File: config.mk
export PLATFORM = asap7
export DESIGN_NAME = uart_rx_sampler
export DESIGN_NICKNAME = d
export VERILOG_FILES = /design/src/rtl/uart_rx_pkg.sv /design/src/rtl/uart_rx_sync2.sv /design/src/rtl/uart_rx_sampler.sv
export SDC_FILE = /design/constraint.sdc
export NUM_CORES = 1
export LEC_CHECK = 0
export ABC_CLOCK_PERIOD_IN_PS = 330
export BUFFER_PORTS_ARGS = -buffer_cell BUFx2_ASAP7_75t_R
export CAP_MARGIN = 40
export CORE_ASPECT_RATIO = 0.75
export CORE_MARGIN = 1
export CORE_UTILIZATION = 55
export CORNER = BC
export CTS_CLUSTER_SIZE = 12
export DETAILED_ROUTE_END_ITERATION = 10
export PLACE_DENSITY = 0.77
export REMOVE_ABC_BUFFERS = 1
export SKIP_CTS_REPAIR_TIMING = 1
export SLEW_MARGIN = 20
export SYNTH_ARGS = -nofsm -noshare
export SYNTH_HDL_FRONTEND = slang
export SYNTH_SLANG_ARGS = --single-unit
export TNS_END_PERCENT = 1
File: constraint.sdc
# times in ps, capacitances in fF
create_clock -name CLK -period 330 [get_ports CLK]
set_input_delay 66 -clock CLK [delete_from_list [all_inputs] [get_ports CLK]]
set_output_delay 66 -clock CLK [all_outputs]
set_load 1 [all_outputs]
File: src/rtl/uart_rx_pkg.sv
`default_nettype none
// ============================================================================
// Module   : uart_rx_pkg
// Brief    : Shared constants and helpers for the UART receive path.
// Revision : 1.0 - initial release
// ============================================================================
package uart_rx_pkg;

    localparam int PRESCALE_MIN = 8;
    localparam int BIT_CNT_W    = 4;
    localparam int BIT_CNT_MAX  = 15;

    localparam int RATIO_X8     = 8;
    localparam int RATIO_X16    = 16;
    localparam int RATIO_X32    = 32;

    function automatic logic maj3(input logic a, input logic b, input logic c);
        return (a & b) | (a & c) | (b & c);
    endfunction

endpackage
`default_nettype wire

File: src/rtl/uart_rx_sync2.sv
`default_nettype none
// ============================================================================
// Module   : uart_rx_sync2
// Brief    : Two-flop synchroniser, resets to the idle-high line level.
// Revision : 1.0 - initial release
// ============================================================================
module uart_rx_sync2 (
    input  logic clk,
    input  logic rst,
    input  logic i_d,
    output logic o_q
);

    logic r_meta;
    logic r_sync;

    always_ff @(posedge clk) begin
        if (rst) begin
            r_meta <= 1'b1;
            r_sync <= 1'b1;
        end else begin
            r_meta <= i_d;
            r_sync <= r_meta;
        end
    end

    assign o_q = r_sync;

endmodule
`default_nettype wire

File: src/rtl/uart_rx_sampler.sv
`default_nettype none
// ============================================================================
// Module   : uart_rx_sampler
// Brief    : UART RX oversampling front end: sync, edge/bit counting and
//            3-sample majority vote. Optional macro UART_RX_GLITCH_FLAG_EN
//            adds the sample_noisy output.
// Revision : 1.0 - initial release
// ============================================================================
module uart_rx_sampler
    import uart_rx_pkg::*;
#(
    parameter int PRESCALE_W = 6
) (
    input  logic                  CLK,
    input  logic                  RST,
    input  logic                  RX_IN,
    input  logic [PRESCALE_W-1:0] prescale,
    input  logic                  cnt_en,
    output logic                  sampled_bit,
    output logic                  sample_valid,
    output logic [PRESCALE_W-1:0] edge_cnt,
    output logic [BIT_CNT_W-1:0]  bit_cnt
`ifdef UART_RX_GLITCH_FLAG_EN
    ,
    output logic                  sample_noisy
`endif
);

    localparam logic [PRESCALE_W-1:0] c_EDGE_ONE  = PRESCALE_W'(1);
    localparam logic [PRESCALE_W-1:0] c_RATIO_MIN = PRESCALE_W'(PRESCALE_MIN);
    localparam logic [PRESCALE_W-1:0] c_RATIO_RST = PRESCALE_W'(RATIO_X8);
    localparam logic [BIT_CNT_W-1:0]  c_BIT_ONE   = BIT_CNT_W'(1);
    localparam logic [BIT_CNT_W-1:0]  c_BIT_MAX   = BIT_CNT_W'(BIT_CNT_MAX);

    logic                  w_rx_s;
    logic                  w_rise;
    logic [PRESCALE_W-1:0] w_clamped;
    logic [PRESCALE_W-1:0] w_ratio;
    logic [PRESCALE_W-1:0] w_mid;
    logic [PRESCALE_W-1:0] w_last;
    logic                  w_vote;

    logic                  r_cnt_en_d;
    logic [PRESCALE_W-1:0] r_ratio;
    logic                  r_s0;
    logic                  r_s1;
    logic [PRESCALE_W-1:0] r_edge_cnt;
    logic [BIT_CNT_W-1:0]  r_bit_cnt;
    logic                  r_sampled_bit;
    logic                  r_sample_valid;

    uart_rx_sync2 u_sync (
        .clk (CLK),
        .rst (RST),
        .i_d (RX_IN),
        .o_q (w_rx_s)
    );

    // On the enable rise the fresh prescale is used directly, so the very
    // first bit period already counts with the newly latched ratio.
    assign w_rise    = cnt_en & ~r_cnt_en_d;
    assign w_clamped = (prescale < c_RATIO_MIN) ? c_RATIO_MIN : prescale;
    assign w_ratio   = w_rise ? w_clamped : r_ratio;
    assign w_mid     = w_ratio >> 1;
    assign w_last    = w_ratio - c_EDGE_ONE;
    assign w_vote    = maj3(r_s0, r_s1, w_rx_s);

    always_ff @(posedge CLK) begin
        if (RST) begin
            r_cnt_en_d     <= 1'b0;
            r_ratio        <= c_RATIO_RST;
            r_s0           <= 1'b1;
            r_s1           <= 1'b1;
            r_edge_cnt     <= '0;
            r_bit_cnt      <= '0;
            r_sampled_bit  <= 1'b1;
            r_sample_valid <= 1'b0;
        end else begin
            r_cnt_en_d <= cnt_en;
            if (w_rise) begin
                r_ratio <= w_clamped;
            end

            if (!cnt_en) begin
                r_edge_cnt     <= '0;
                r_bit_cnt      <= '0;
                r_sample_valid <= 1'b0;
            end else begin
                if (r_edge_cnt == w_last) begin
                    r_edge_cnt <= '0;
                    if (r_bit_cnt != c_BIT_MAX) begin
                        r_bit_cnt <= r_bit_cnt + c_BIT_ONE;
                    end
                end else begin
                    r_edge_cnt <= r_edge_cnt + c_EDGE_ONE;
                end

                if (r_edge_cnt == w_mid - c_EDGE_ONE) begin
                    r_s0 <= w_rx_s;
                end
                if (r_edge_cnt == w_mid) begin
                    r_s1 <= w_rx_s;
                end

                r_sample_valid <= (r_edge_cnt == w_mid + c_EDGE_ONE);
                if (r_edge_cnt == w_mid + c_EDGE_ONE) begin
                    r_sampled_bit <= w_vote;
                end
            end
        end
    end

`ifdef UART_RX_GLITCH_FLAG_EN
    logic r_sample_noisy;

    always_ff @(posedge CLK) begin
        if (RST) begin
            r_sample_noisy <= 1'b0;
        end else if (cnt_en && (r_edge_cnt == w_mid + c_EDGE_ONE)) begin
            r_sample_noisy <= !((r_s0 == r_s1) && (r_s1 == w_rx_s));
        end
    end

    assign sample_noisy = r_sample_noisy;
`endif

    assign sampled_bit  = r_sampled_bit;
    assign sample_valid = r_sample_valid;
    assign edge_cnt     = r_edge_cnt;
    assign bit_cnt      = r_bit_cnt;

endmodule
`default_nettype wire
==> insert_results.sql <==
INSERT INTO impl_metrics (metric_group, metric, value, unit) VALUES
('cts', 'clk-insertion-delay-late', '37', 'ps'),
('route', 'detail-route-antenna-nets', '0', ''),
('logic_synthesis', 'synth_async_sr_flop_share', '0', '%'),
('power', 'power_density', '8770', 'mW/mm2'),
('cts', 'tritoncts_num_sinks', '23', ''),
('route', 'route.final.wire_length', '503', 'um'),
('worst_setup_path', 'critPathRequiredTime', '360', 'ps'),
('finish', 'syn_to_final_growth', '9.43', '%'),
('logic_synthesis', 'yosysMostFrequentCell', 'INVx1_ASAP7_75t_R', ''),
('timing', 'timing.clock.skew', '2.85', 'ps'),
('floorplan', 'floorplan.die_area', '80.8', 'um2'),
('hold_path', 'min_from', 'u_sync.r_meta$_SDFF_PP1_', ''),
('worst_setup_path', 'worst_ep_arrival_time', '304', 'ps'),
('worst_setup_path', 'number_of_cells_on_the_worst_reg_to_reg_path', '8', ''),
('route', 'm4_wirelength_from_detailed_routing', '53', 'um'),
('finish', 'antenna_cells_inserted', '0', ''),
('cts', 'clk_pin_slew', '31', 'ps'),
('placement', 'port-buffer-count', '21', ''),
('timing', 'layout_min_cycle_time', '274', 'ps'),
('logic_synthesis', 'synth.top_cells.by_count', '24 x INVx1_ASAP7_75t_R, 23 x DFFHQNx1_ASAP7_75t_R, 15 x AND4x1_ASAP7_75t_R, 13 x NAND2x1_ASAP7_75t_R', ''),
('logic_synthesis', 'synth_comb_area_leader', 'simple AND/OR/NAND/NOR gates', ''),
('worst_setup_path', 'timing.reg2reg.setup_slack', '56', 'ps'),
('cts', 'cts.path.max_buffers', '2', ''),
('cts', 'htree_num_levels', '1', ''),
('timing', 'finalSetupViolations', '0', ''),
('logic_synthesis', 'ys.flop_type', 'DFFHQNx1_ASAP7_75t_R', ''),
('logic_synthesis', 'yosys.area.top_type_share', '25.1', '%'),
('global_routing', 'global_route_wire_length_before_repair', '793', 'um'),
('floorplan', 'num_rows', '22', ''),
('cts', 'root_buffer', 'BUFx2_ASAP7_75t_R', ''),
('route', 'firstDrtPassIters', '3', ''),
('run_status', 'run_status', 'completed', ''),
('placement', 'place.detailed.hpwl', '401', 'um'),
('timing', 'maxSlewHeadroom', '79.9', '%'),
('logic_synthesis', 'synth-seq-cells', '23', ''),
('timing', 'max_freq', '3660', 'MHz'),
('timing', 'worst_hold_slack', '29.2', 'ps'),
('floorplan', 'start_util', '56.4', '%'),
('worst_setup_path', 'worst-path-max-fanout', '9', ''),
('placement', 'routabilityCongestion', '0.531', ''),
('hold_path', 'min_delay_worst_endpoint', 'u_sync.o_q$_SDFF_PP1_', ''),
('timing', 'final_max_slew_viol_count', '0', ''),
('route', 'detail_route.wl_per_cell', '1.80', 'um'),
('logic_synthesis', 'synth_area', '26.8', 'um2'),
('worst_setup_path', 'critical_path.endpoint_type', 'flip-flop', ''),
('route', 'm2_length', '225', 'um'),
('global_routing', 'maximum_number_of_pins_on_one_net_before_global_route_repair', '17', ''),
('logic_synthesis', 'synthesized_area_fraction_occupied_by_xor_and_xnor_cells', '7.79', '%'),
('flow_run', 'max_cap_viol_count', '0', ''),
('worst_setup_path', 'reg2reg_to', 'sampled_bit$_SDFFE_PP1P_', ''),
('logic_synthesis', 'post_synth_main_area_contributors', 'DFFHQNx1_ASAP7_75t_R 25%, XNOR2x2_ASAP7_75t_R 7.2%, AND4x1_ASAP7_75t_R 5.7%', ''),
('hold_path', 'min_path_type', 'reg2reg', ''),
('logic_synthesis', 'ys_warn_count', '1', ''),
('global_routing', 'first_global_vias', '1702', ''),
('logic_synthesis', 'synth_compound_area_share', '22.2', '%'),
('timing', 'worstMarginPinSlew', '64.4', 'ps'),
('power', 'leakagePower', '18.7', 'nW'),
('logic_synthesis', 'biggest_area_consumer_among_synthesized_cells', 'DFFHQNx1_ASAP7_75t_R', ''),
('route', 'initialDrtViolationCount', '70', ''),
('logic_synthesis', 'syn_inst', '217', ''),
('route', 'm3_wirelength', '210', 'um'),
('floorplan', 'dieHeight', '8.04', 'um'),
('floorplan', 'io_pins', '22', ''),
('route', 'num_vias', '2012', ''),
('logic_synthesis', 'post_synthesis_share_of_cell_area_spent_on_full_adders_half_adders_and_majority_gates', '0.490', '%'),
('cts', 'cts_buf_count', '3', ''),
('logic_synthesis', 'synth_simple_gate_area_share', '36.8', '%'),
('cts', 'tritoncts_clock_tree', 'done', ''),
('worst_setup_path', 'critPathLaunchType', 'flip-flop', ''),
('logic_synthesis', 'synthDistinctLibCells', '37', ''),
('finish', 'num-nets-final', '246', '');
==> per-layer routing <==
metal	up-vias	global-route usage (%)	share of wire, %
M1	812	-	-
M2	1068	20.7	45
M3	117	12.2	42
M4	15	2.44	11
M5	0	2.24	2.6
M6	0	0	0
M7	-	0	0
==> metrics by stage <==
step           total power (W)  setup WS (ps)  cells  instance area (um2)  util (%)
2_1_floorplan         0.000178           50.6    207                 25.7         -
3_3_place_gp          0.000192           32.2    275                 28.8      60.7
3_5_place_dp          0.000192           30.2    275                 28.8      60.7
4_1_cts               0.000257           57.7    279                 29.3      61.7
5_1_grt               0.000263           51.7    279                 29.3      61.7
6_report              0.000257           56.4    279                 29.3      61.7
==> cell type report <==
class,instances,area [um2]
Timing Repair Buffer,24,1.79
Inverter,24,1.05
Sequential cell,23,6.71
Fill cell,262,18.2
Multi-Input combinational cell,160,18.0
Tap cell,44,1.28
Clock buffer,4,0.452
==> worst max-delay path by stage <==
stage / to / slack, ps / startpoint
final: sampled_bit$_SDFFE_PP1P_ / 56 / r_cnt_en_d$_SDFF_PP0_
after global routing: sampled_bit$_SDFFE_PP1P_ / 52 / r_cnt_en_d$_SDFF_PP0_
after CTS: sampled_bit$_SDFFE_PP1P_ / 58 / r_cnt_en_d$_SDFF_PP0_
after detailed placement: bit_cnt[2]$_SDFFE_PP0P_ / 30 / prescale[4]
after global placement: bit_cnt[2]$_SDFFE_PP0P_ / 32 / prescale[5]
after floorplan: edge_cnt[2]$_SDFF_PP0_ / 51 / r_cnt_en_d$_SDFF_PP0_
==> cells in the final DEF (no fill, tap or decap), types with 7 or more instances in the layout <==
master,n
INVx1_ASAP7_75t_R,24
BUFx2_ASAP7_75t_R,24
DFFHQNx1_ASAP7_75t_R,23
AND4x1_ASAP7_75t_R,15
NAND2x1_ASAP7_75t_R,13
NOR2x1_ASAP7_75t_R,12
AND2x2_ASAP7_75t_R,12
XNOR2x2_ASAP7_75t_R,12
AO21x1_ASAP7_75t_R,12
AND3x1_ASAP7_75t_R,11
OR3x1_ASAP7_75t_R,10
OR4x1_ASAP7_75t_R,7
OR2x2_ASAP7_75t_R,7
==> cell families (layout without fill, tap and decap cells) <==
logic type / Yosys count / in the layout
adders and majority gates: 1 / 1
DFF: 23 / 23
xor gates and xnor gates: 13 / 13
and+or+nand+nor: 101 / 101
buffers and inverters: 34 / 52
AOI/OAI and AO/OA: 45 / 45
==> flip-flops by register name, indices dropped and copies added (netlist names) <==
name	flops
bit_cnt	4
edge_cnt	6
r_cnt_en_d	1
r_ratio	6
r_s0	1
r_s1	1
sample_valid	1
sampled_bit	1
u_sync.o_q	1
u_sync.r_meta	1
==> worst max-delay path, cell delays in order, from the launching register on <==
cell and delay, ps:
DFFHQNx1_ASAP7_75t_R 63, BUFx3_ASAP7_75t_R 31, NAND2x2_ASAP7_75t_R 20, AO22x1_ASAP7_75t_R 30, XNOR2x2_ASAP7_75t_R 32, XOR2x2_ASAP7_75t_R 27
AND5x1_ASAP7_75t_R 31, OR2x2_ASAP7_75t_R 17, AO21x1_ASAP7_75t_R 12
==> report_power, final <==
group | switching [W] | total (W) | leakage, nW | internal (W)
clock network | 0.0000353 | 0.0000683 | 0.359 | 0.0000331
logic | 0.0000405 | 0.0000754 | 14.8 | 0.0000349
registers | 0.00000508 | 0.000113 | 3.55 | 0.000108
total | 0.0000809 | 0.000257 | 18.7 | 0.000176
No activity file was read; power rests on OpenSTA's default activity.
